**src/rtl/wdt_sleep_ctrl.sv**
```systemverilog
// wdt_sleep_ctrl: PIC16C5x watchdog timer, prescaler and SLEEP/wake sequencer.
// Rev 1.0
`default_nettype none

module wdt_sleep_ctrl #(
  parameter int WDT_BASE_BITS = 8,
  parameter int WAKE_DLY      = 4,
  parameter bit WDT_EN        = 1'b1
) (
  input  logic       clk,
  input  logic       rst,
  input  logic       wdt_tick,
  input  logic       q4_strobe,
  input  logic       cmd_clrwdt,
  input  logic       cmd_sleep,
  input  logic       opt_psa,
  input  logic [2:0] opt_ps,
  input  logic       ext_wake,
  output logic       core_en,
  output logic       wdt_reset_req,
  output logic       wake_evt,
  output logic       to_n,
  output logic       pd_n
);

  localparam int WCNT_W = (WAKE_DLY > 1) ? $clog2(WAKE_DLY) : 1;
  localparam logic [WCNT_W-1:0] WCNT_LAST = WCNT_W'(WAKE_DLY - 1);

  typedef enum logic [1:0] {
    ST_RUN   = 2'd0,
    ST_SLEEP = 2'd1,
    ST_WAKE  = 2'd2
  } state_e;

  state_e                   state_q, state_d;
  logic                     cause_wdt_q, cause_wdt_d;
  logic [WCNT_W-1:0]        wcnt_q, wcnt_d;
  logic [WDT_BASE_BITS-1:0] base_q, base_d;
  logic [6:0]               pre_q, pre_d;
  logic                     req_q, req_d;
  logic                     evt_q, evt_d;
  logic                     to_n_q, to_n_d;
  logic                     pd_n_q, pd_n_d;

  logic       w_ovf;
  logic [7:0] w_pre_lim;
  logic       w_timeout;
  logic       w_cmd_clr;
  logic       w_cmd_slp;

  assign w_ovf     = WDT_EN & wdt_tick & (base_q == '1);
  assign w_pre_lim = (8'd1 << opt_ps) - 8'd1;
  assign w_timeout = w_ovf & (~opt_psa | ({1'b0, pre_q} >= w_pre_lim));
  assign w_cmd_clr = q4_strobe & cmd_clrwdt & (state_q == ST_RUN);
  assign w_cmd_slp = q4_strobe & cmd_sleep  & (state_q == ST_RUN);

  always_comb begin
    state_d     = state_q;
    cause_wdt_d = cause_wdt_q;
    wcnt_d      = wcnt_q;
    to_n_d      = to_n_q;
    pd_n_d      = pd_n_q;
    req_d       = 1'b0;
    evt_d       = 1'b0;
    base_d      = base_q;
    pre_d       = pre_q;

    // Counters run in every state; the FSM decides what a timeout means.
    if (!WDT_EN) begin
      base_d = '0;
      pre_d  = '0;
    end else begin
      if (wdt_tick) base_d = base_q + 1'b1;
      if (w_timeout)               pre_d = '0;
      else if (opt_psa && w_ovf)   pre_d = pre_q + 7'd1;
    end

    case (state_q)
      ST_RUN: begin
        if (w_cmd_slp) begin
          base_d  = '0;
          pre_d   = '0;
          to_n_d  = 1'b1;
          pd_n_d  = 1'b0;
          state_d = ST_SLEEP;
        end else if (w_cmd_clr) begin
          base_d = '0;
          pre_d  = '0;
          to_n_d = 1'b1;
          pd_n_d = 1'b1;
        end else if (w_timeout) begin
          req_d  = 1'b1;
          to_n_d = 1'b0;
        end
      end
      ST_SLEEP: begin
        // WDT timeout takes precedence over a simultaneous external wake.
        if (w_timeout) begin
          to_n_d      = 1'b0;
          cause_wdt_d = 1'b1;
          wcnt_d      = '0;
          state_d     = ST_WAKE;
        end else if (ext_wake) begin
          cause_wdt_d = 1'b0;
          wcnt_d      = '0;
          state_d     = ST_WAKE;
        end
      end
      ST_WAKE: begin
        if (wcnt_q == WCNT_LAST) begin
          state_d = ST_RUN;
          if (cause_wdt_q) req_d = 1'b1;
          else             evt_d = 1'b1;
        end else begin
          wcnt_d = wcnt_q + 1'b1;
        end
      end
      default: state_d = ST_RUN;
    endcase
  end

  always_ff @(posedge clk) begin
    if (rst) begin
      state_q     <= ST_RUN;
      cause_wdt_q <= 1'b0;
      wcnt_q      <= '0;
      base_q      <= '0;
      pre_q       <= '0;
      req_q       <= 1'b0;
      evt_q       <= 1'b0;
      to_n_q      <= 1'b1;
      pd_n_q      <= 1'b1;
    end else begin
      state_q     <= state_d;
      cause_wdt_q <= cause_wdt_d;
      wcnt_q      <= wcnt_d;
      base_q      <= base_d;
      pre_q       <= pre_d;
      req_q       <= req_d;
      evt_q       <= evt_d;
      to_n_q      <= to_n_d;
      pd_n_q      <= pd_n_d;
    end
  end

  assign core_en       = (state_q == ST_RUN);
  assign wdt_reset_req = req_q;
  assign wake_evt      = evt_q;
  assign to_n          = to_n_q;
  assign pd_n          = pd_n_q;

endmodule

`default_nettype wire
```
**config.mk**
```make
export PLATFORM = asap7
export DESIGN_NAME = wdt_sleep_ctrl
export DESIGN_NICKNAME = d
export VERILOG_FILES = /design/src/rtl/wdt_sleep_ctrl.sv
export SDC_FILE = /design/constraint.sdc
export NUM_CORES = 1
export LEC_CHECK = 0
export BUFFER_PORTS_ARGS = -buffer_cell BUFx2_ASAP7_75t_R
export CORE_ASPECT_RATIO = 2
export CORE_MARGIN = 1
export CORE_UTILIZATION = 40
export CORNER = TC
export DETAILED_ROUTE_END_ITERATION = 6
export SYNTH_ARGS = -nofsm -noshare
export SYNTH_HDL_FRONTEND = slang
export SYNTH_SLANG_ARGS = --single-unit
```
**constraint.sdc**
```tcl
# times in ps, capacitances in fF
create_clock -name clk -period 341 [get_ports clk]
set_clock_uncertainty 10 [all_clocks]
set_input_delay 17.05 -clock clk [delete_from_list [all_inputs] [get_ports clk]]
set_output_delay 17.05 -clock clk [all_outputs]
set_load 0.5 [all_outputs]
```
==> results of run 1 <==
per-layer routing:
layer / GRT usage (%) / wire [µm]
M2: 10.4 / 102
M3: 13.1 / 187
M4: 1.03 / 17
M5: 1.99 / 11
M6: 0 / 0
M7: 0 / 0
flip-flops by register name, indices dropped and copies added, names as in the netlist:
| signal | flops |
|---|---|
| to_n | 1 |
| wcnt_q | 2 |
| wake_evt | 1 |
| state_q | 2 |
| pd_n | 1 |
| base_q | 8 |
| cause_wdt_q | 1 |
| wdt_reset_req | 1 |
| pre_q | 7 |
Yosys cell counts, drive strengths merged:
cell type / n
AND3: 15
AO211: 1
NAND2: 12
OAI21: 6
AOI21: 3
OA21: 5
OR5: 2
OAI22: 2
OR2: 6
INV: 14
BUF: 6
AO22: 2
XNOR2: 1
XOR2: 2
AND4: 5
DFFHQN: 24
OR3: 8
OA211: 3
AO21: 7
MAJ: 1
OR4: 6
AND2: 3
AND5: 1
NOR2: 1
AO32: 2
worst max-delay path, stage by stage, from the launching register on:
cell      delay [ps]
DFFHQNx1          73
OR4x1             42
OR5x1             54
OR4x1             50
XOR2x2            38
AND3x2            27
layout make-up:
| class | instances | area [µm²] |
|---|---|---|
| clock buffer | 4 | 0.335 |
| fill | 250 | 21.1 |
| inverter | 14 | 0.612 |
| multi-input combinational | 94 | 9.61 |
| sequential | 24 | 7.00 |
| tap | 68 | 1.98 |
| timing repair buffer | 27 | 1.98 |
worst max-delay path by stage:
| stage | to | slack (ps) | cells after the start |
|---|---|---|---|
| 2_1_floorplan | pre_q[5] | 29 | 6 |
| 6_report | pre_q[5] | 32 | 5 |
| 3_3_place_gp | pre_q[5] | 40 | 5 |
| 4_1_cts | pre_q[5] | 33 | 5 |
| 3_5_place_dp | pre_q[5] | 38 | 5 |
| 5_1_grt | pre_q[3] | 24 | 6 |
report_power, final:
part	switching (mW)	internal [mW]
registers	0.00285	0.0855
clock network	0.0254	0.0145
logic	0.0124	0.0112
total	0.0406	0.111
cells by family (layout without fill, tap and decap cells):
group / count (synthesis) / in the layout / synth area share (%)
buf+inv: 20 / 45 / 6.02
simple gates: 59 / 59 / 30.9
compound gates: 31 / 31 / 20.0
fa+ha+maj: 1 / 1 / 0.743
xor+xnor: 3 / 3 / 2.72
flops: 24 / 24 / 39.6
timing repair:
action / in CTS / in global routing
endpoints found under the hold margin: 9 / 1
resized for setup: 0 / 0
hold buffers: 10 / 1
metrics by stage:
| step | worst slack (ps) | area (µm²) | cells |
|---|---|---|---|
| 2_1_floorplan | 29.5 | 17.7 | 138 |
| 3_3_place_gp | 40.3 | 20.4 | 216 |
| 3_5_place_dp | 37.8 | 20.4 | 216 |
| 4_1_cts | 32.6 | 21.4 | 230 |
| 5_1_grt | 24.1 | 21.5 | 231 |
| 6_report | 32.0 | 21.5 | 231 |
==> results.toml, run 1 <==
[outcome]
result_of_the_run = "complete, no violations"

[global_route]
grt_max_degree = 18
groute.usage.overall_pct = 5.57
number_of_global_route_vias_before_repair = 1310
grt_pass1_wl_um = 550
globalRoute.totalOverflow = 0

[route]
avgViaCountPerCell = 5.65
antenna_violation_net_count_after_detailed_routing = 0
num_vias = 1304
route.final.wire_length_um = 319
detail_route.iter0.violations = 18
drt-wirelength-per-cell_um = 1.38
detail_route.first_pass.iterations = 3
post-route-drc-count = 0

[sta]
hold_ws_ps = 2.62
final.period_utilization_pct = 90.6
setup_repair_after_global_routing_missed_its_margin = "false"
worstMarginPinSlew_ps = 125
setup_viol = 0
fin_setup_tns_ps = 0
worst_slew_margin_rel_pct = 61.0
finalHoldViolCount = 0
post_layout_min_period_ps = 309
clock.fmax_mhz = 3240
timing.final.max_slew_violations = 0

[run]
maxCapViolations = 0

[critical_path]
worstSetupPathType = "register to register"
reg2reg_slack_ps = 32
timing.reg2reg.worst_path_depth = 5
critical_path.max_fanout = 5
startpoint = "base_q[4]"
critPathCaptureType = "register"
timing.critical_path.required_ps = 368
worst_ep_arrival_time_ps = 336
start_kind = "register"
capture_point_of_the_worst_reg_to_reg_path = "pre_q[5]"
source_of_the_worst_register_to_register_timing_path = "base_q[4]"

[min_path]
hold-path-cell-count = 4
timing.hold.worst_endpoint = "cause_wdt_q"
worstHoldPathType = "input port to register"
min_from = "opt_ps[2]"

[die]
floorplan.initialDensity_pct = 41.5
die_height_um = 11.4
floorplan.die_area_um2 = 76.4
ioPinCount = 16
floorplan.rows = 34
die_x_um = 6.70
floorplan.core_area_um2 = 42.6

[power_and_ir_drop]
ir_worst_vdd_mv = 2.57
design_power_total_mw = 0.152
cellPowerDensity_nw_per_um2 = 7050
static-leakage-power_nw = 17.9

[synthesis]
synth_area_per_cell_um2 = 0.128
netlist_area_um2 = 17.7
yosysUniqueCellTypes = 28
synth_warn = 1
ys_seq_area_share_pct = 39.6
number_of_nets_in_the_synthesized_netlist = 149
synth_top_cells_by_area = "DFFHQNx1, AND3x1, NAND2x1"
postSynthRegisterBits = 24
synthCells = 138
post-synth-top-area-cell = "DFFHQNx1"
synthDominantCellAreaShare_pct = 39.6

[final_layout]
final_layout_size_suffix_gt1_share_pct = 34.4
layout_commonest_cell = "BUFx2"
most-common-layout-cells = "BUFx2, DFFHQNx1, INVx1"
layout-area-overhead-vs-synth_pct = 21.8
final_net_count = 175
antenna-diode-count = 0
postLayoutCoreUtil_pct = 50.5

[clocking]
clk_pin_slew_worst_paths_ps = 42
cts_inserted_buffers = 3
cts_root_buffer = "BUFx2"
cts_setup_buffers = 0
cts_tree = "built"
clock_sink_count = 24
cts.path.max_buffers = 2
cts.htree.levels = 1
insertion_delay_ps = 50

[place]
post-dp-hpwl_um = 252
buffer_ports.inserted = 15
globalplace.congestion = 0.492
Note: power is estimated with default switching activity, not from simulation.
==> run 2, diff against run 1 <==
CORE_UTILIZATION = 35   (was 40)
==> run 2 against run 1 <==
Compared with the run above:
- utilization decreased by 5.6 points
- worst hold slack got worse by 2.6 ps
- sequential share of layout area decreased by 0.20 points
- fmax decreased by 4.0%
- first-iteration DRC count increased by 17%
- final cell count increased by 1.7%
- routed wire length increased by 3.1%
- flip-flop and latch count unchanged
- combinational power about the same
- critical path depth unchanged
- register-to-register slack got worse by 13 ps
==> results.toml, run 2 (synthesis results as in run 1) <==
[sta]
fin_setup_tns_ps = 0
finalHoldViolCount = 0
setup_repair_after_global_routing_missed_its_margin = "false"
worst_slew_margin_rel_pct = 60.6
setup_viol = 0
post_layout_min_period_ps = 322
worstMarginPinSlew_ps = 126
timing.final.max_slew_violations = 0
final.period_utilization_pct = 94.4
clock.fmax_mhz = 3110

[global_route]
number_of_global_route_vias_before_repair = 1331
grt_pass1_wl_um = 542
grt_max_degree = 18
groute.usage.overall_pct = 4.82
globalRoute.totalOverflow = 0

[clocking]
cts_hold_buf = 9
clk_pin_slew_worst_paths_ps = 41
clock_sink_count = 24
insertion_delay_ps = 50
cts_setup_buffers = 0
cts.path.max_buffers = 2
cts.repair.resized = 0
cts_inserted_buffers = 3
cts_root_buffer = "BUFx2"
cts.htree.levels = 1
cts_tree = "built"

[route]
drt-wirelength-per-cell_um = 1.40
antenna_violation_net_count_after_detailed_routing = 0
post-route-drc-count = 0
num_vias = 1309
avgViaCountPerCell = 5.57
detail_route.first_pass.iterations = 2
detail_route.iter0.violations = 21
route.final.wire_length_um = 329

[final_layout]
stdcell_area_um2 = 21.7
final_net_count = 175
largest_registers = "base_q: 8 flops, pre_q: 7 flops"
flip_flop_count_of_the_largest_register_all_copies_and_words_added = 8
fillCellCount = 275
antenna-diode-count = 0
most-common-layout-cells = "BUFx2, DFFHQNx1, INVx1"
seq_area_um2 = 7.00
final_cell_count_no_fill = 235
final_layout_size_suffix_gt1_share_pct = 34.4
multi_input_comb_area_um2 = 9.61
postLayoutCoreUtil_pct = 44.8
layout_commonest_cell = "BUFx2"
top_register = "base_q"
layout-area-overhead-vs-synth_pct = 22.5

[power_and_ir_drop]
design_power_total_mw = 0.151
static-leakage-power_nw = 18.0
cellPowerDensity_nw_per_um2 = 6980
ir_worst_vdd_mv = 2.98

[die]
die_height_um = 12.0
floorplan.core_area_um2 = 48.3
floorplan.die_area_um2 = 84.6
floorplan.initialDensity_pct = 36.6
ioPinCount = 16
floorplan.rows = 36
die_x_um = 7.02

[critical_path]
critical_path.max_fanout = 6
worstSetupPathType = "register to register"
timing.critical_path.required_ps = 369
critPathCaptureType = "register"
worst_ep_arrival_time_ps = 350
start_kind = "register"

[place]
post-dp-hpwl_um = 258
globalplace.congestion = 0.494
placed_cells_incl_taps = 221
place_area_um2 = 20.6
buffer_ports.inserted = 15

[outcome]
result_of_the_run = "complete, no violations"

[min_path]
worstHoldPathType = "input port to register"

[run]
maxCapViolations = 0
run 2: changes by cell type in the layout (fill, tap and decap cells not counted):
cell / change
BUFx2: -1
BUFx3: +1
run 2: cell type report:
class                   instances  area share [%]
multi-input cells              94            44.4
flip-flops and latches         24            32.3
well taps                      72            9.70
repair buffers                 27            9.23
inverters                      14            2.83
clock buffers                   4            1.55
run 2: where the power goes:
part	internal [mW]	total, mW	leakage [nW]	switching, mW
Clock	0.0145	0.0394	0.341	0.0250
Sequential	0.0855	0.0884	5.26	0.00291
Combinational	0.0110	0.0232	12.4	0.0122
run 2: worst max-delay path, cell delays in order, from the launching register on:
cell,delay [ps]
DFFHQNx1,71
OR4x1,42
OR5x1,65
OR4x1,54
XOR2x2,39
AND3x2,28
run 2: metrics by stage:
step / hold WS (ps) / setup WS (ps)
after floorplan: 23.8 / 29.5
after global placement: 33.0 / 30.5
after detailed placement: 34.8 / 25.4
after CTS: 0.0613 / 19.6
after global routing: 0.0240 / 11.4
final: 0.0391 / 19.0
run 2: metal layers:
layer / global-route usage [%] / wire [µm] / vias up
M7: 0 / 0 / -
M6: 0 / 0 / 0
M5: 1.80 / 11 / 0
M4: 1.08 / 13 / 11
M3: 12.2 / 196 / 38
M2: 7.76 / 107 / 719
M1: - / - / 541
run 2: worst paths after layout:
kind / start / to / slack, ps / cells after the start
worst max-delay path: base_q[5] / pre_q[5] / 19 / 5
worst max register to register: base_q[5] / pre_q[5] / 19 / 5
worst min-delay path: ext_wake / wcnt_q[1] / 0.04 / 4
worst min register to register: cause_wdt_q / wdt_reset_req / 44 / 1
==> run 3, diff against run 2 <==
--- a/config.mk
+++ b/config.mk
@@ -13,2 +13,4 @@
 export DETAILED_ROUTE_END_ITERATION = 6
+export GPL_ROUTABILITY_DRIVEN = 0
+export RECOVER_POWER = 50
 export SYNTH_ARGS = -nofsm -noshare
==> constraint.sdc (replaced) <==
# times in ps, capacitances in fF
create_clock -name clk -period 341 [get_ports clk]
set_clock_uncertainty 10 [all_clocks]
set_input_delay 34.1 -clock clk [delete_from_list [all_inputs] [get_ports clk]]
set_output_delay 34.1 -clock clk [all_outputs]
set_load 0.5 [all_outputs]
==> run 3 against run 2 <==
Compared with the run above:
- clock-buffer cell count did not move
- fmax rose by 0.30%
- sequential share of layout area rose by 1.0 points
- register-to-register slack barely moved
- die area did not move
- highest routed layer unchanged
- clock power barely moved
- flip-flop and latch count did not move
- first-iteration DRC count rose by 19%
- utilization fell by 1.4 points
- power fell by 1.5%
- global-route usage fell by 0.067 points
==> results.toml, run 3 (synthesis results as in run 1) <==
[clocking]
clock_sink_count = 24
cts.htree.levels = 1
cts_setup_buffers = 0
cts.repair.resized = 0
cts_root_buffer = "BUFx2"
insertion_delay_ps = 49
cts_tree = "built"
cts.path.max_buffers = 2
cts_hold_buf = 1
clk_pin_slew_worst_paths_ps = 40
cts_inserted_buffers = 3

[route]
detail_route.first_pass.iterations = 3
route.final.wire_length_um = 322
routed-wl-m4_um = 12
detail_route.iter0.violations = 25
routedLengthm2_um = 104
drt-wirelength-per-cell_um = 1.42
num_vias = 1253
post-route-drc-count = 0
antenna_violation_net_count_after_detailed_routing = 0
dr_wl_m3_um = 193
avgViaCountPerCell = 5.54

[sta]
final.period_utilization_pct = 94.2
post_layout_min_period_ps = 321
clock.fmax_mhz = 3110
setup_viol = 0
worstMarginPinSlew_ps = 128
finalHoldViolCount = 0
hold_ws_ps = 2.25
setup_repair_after_global_routing_missed_its_margin = "false"
fin_setup_tns_ps = 0
worst_slew_margin_rel_pct = 60.1
timing.final.max_slew_violations = 0

[power_and_ir_drop]
static-leakage-power_nw = 17.4
ir_worst_vdd_mv = 2.93
cellPowerDensity_nw_per_um2 = 7090

[critical_path]
crit_end = "pre_q[5]"
source_of_the_worst_register_to_register_timing_path = "base_q[5]"
worst_ep_arrival_time_ps = 348
reg2reg_slack_ps = 20
cp_num_buf_inv = 0
crit_cells = 5
critPathCaptureType = "register"
timing.critical_path.required_ps = 368
capture_point_of_the_worst_reg_to_reg_path = "pre_q[5]"
cp_common_cell = "OR4x1"
cp_slowest_cell = "DFFHQNx1"
timing.reg2reg.worst_path_depth = 5
start_kind = "register"
cpLargestDelayFamily = "simple AND/OR/NAND/NOR gates"
critical_path.max_fanout = 6
startpoint = "base_q[5]"
cp_cell_sequence = "OR4x1, OR5x1, OR4x1, XOR2x2, AND3x2"
max_stage_delay_ps = 71
worstSetupPathType = "register to register"

[final_layout]
flip_flop_count_of_the_largest_register_all_copies_and_words_added = 8
antenna-diode-count = 0
final_cell_count_no_fill = 226
layout_commonest_cell = "DFFHQNx1"
postLayoutCoreUtil_pct = 43.5
top_register = "base_q"
final_layout_size_suffix_gt1_share_pct = 30.5
most-common-layout-cells = "DFFHQNx1, BUFx2, INVx1"
fillCellCount = 275
largest_registers = "base_q: 8 flops, pre_q: 7 flops"
layout-area-overhead-vs-synth_pct = 18.8
final_net_count = 166
stdcell_area_um2 = 21.0

[die]
die_height_um = 12.0
die_x_um = 7.02
floorplan.initialDensity_pct = 36.6
floorplan.rows = 36
floorplan.die_area_um2 = 84.6
ioPinCount = 16
floorplan.core_area_um2 = 48.3

[place]
post-dp-hpwl_um = 258
place_area_um2 = 20.6
buffer_ports.inserted = 15
placed_cells_incl_taps = 221

[min_path]
worstHoldPathType = "input port to register"
hold-path-cell-count = 3

[global_route]
grt_max_degree = 18
grt_pass1_wl_um = 532
groute.usage.overall_pct = 4.75
globalRoute.totalOverflow = 0
number_of_global_route_vias_before_repair = 1281

[run]
maxCapViolations = 0

[outcome]
result_of_the_run = "complete, no violations"
-- run 3: area by class of cell --
cell class / count / area (µm²) / area share [%]
Inverter: 14 / 0.612 / 2.92
Tap cell: 72 / 2.10 / 10.0
Sequential cell: 24 / 7.00 / 33.3
Clock buffer: 4 / 0.335 / 1.60
Multi-Input combinational cell: 94 / 9.61 / 45.8
Timing Repair Buffer: 18 / 1.34 / 6.39
-- run 3: power breakdown --
part | switching, mW | total, mW | internal (mW)
Clock | 0.0247 | 0.0392 | 0.0145
Combinational | 0.0117 | 0.0212 | 0.00944
Sequential | 0.00295 | 0.0885 | 0.0855
-- run 3: worst min-delay path by stage --
stage / from / endpoint / slack (ps)
final: ext_wake / wcnt_q[1] / 2
after global routing: ext_wake / wcnt_q[1] / 0.03
after CTS: cmd_sleep / pd_n / 1
after detailed placement: cause_wdt_q / wdt_reset_req / 46
after global placement: cause_wdt_q / wdt_reset_req / 48
after floorplan: ext_wake / wcnt_q[1] / 41
-- run 3: per-stage QoR --
step | worst slack (ps) | power [mW]
floorplan | 29.5 | 0.109
global placement | 30.5 | 0.113
detailed placement | 25.4 | 0.113
CTS | 19.6 | 0.150
global route | 11.4 | 0.153
finish | 19.9 | 0.149
-- run 3: routing by layer --
metal  GRT usage, %  part of all wire (%)
M2             7.67                    32
M3             11.9                    60
M4             1.08                   3.7
M5             1.80                   3.7
M6                0                     0
M7                0                     0
-- run 3: worst reg2reg max path, stage by stage, from the launching register on --
cell	delay (ps)
DFFHQNx1	71
OR4x1	42
OR5x1	65
OR4x1	55
XOR2x2	39
AND3x2	28
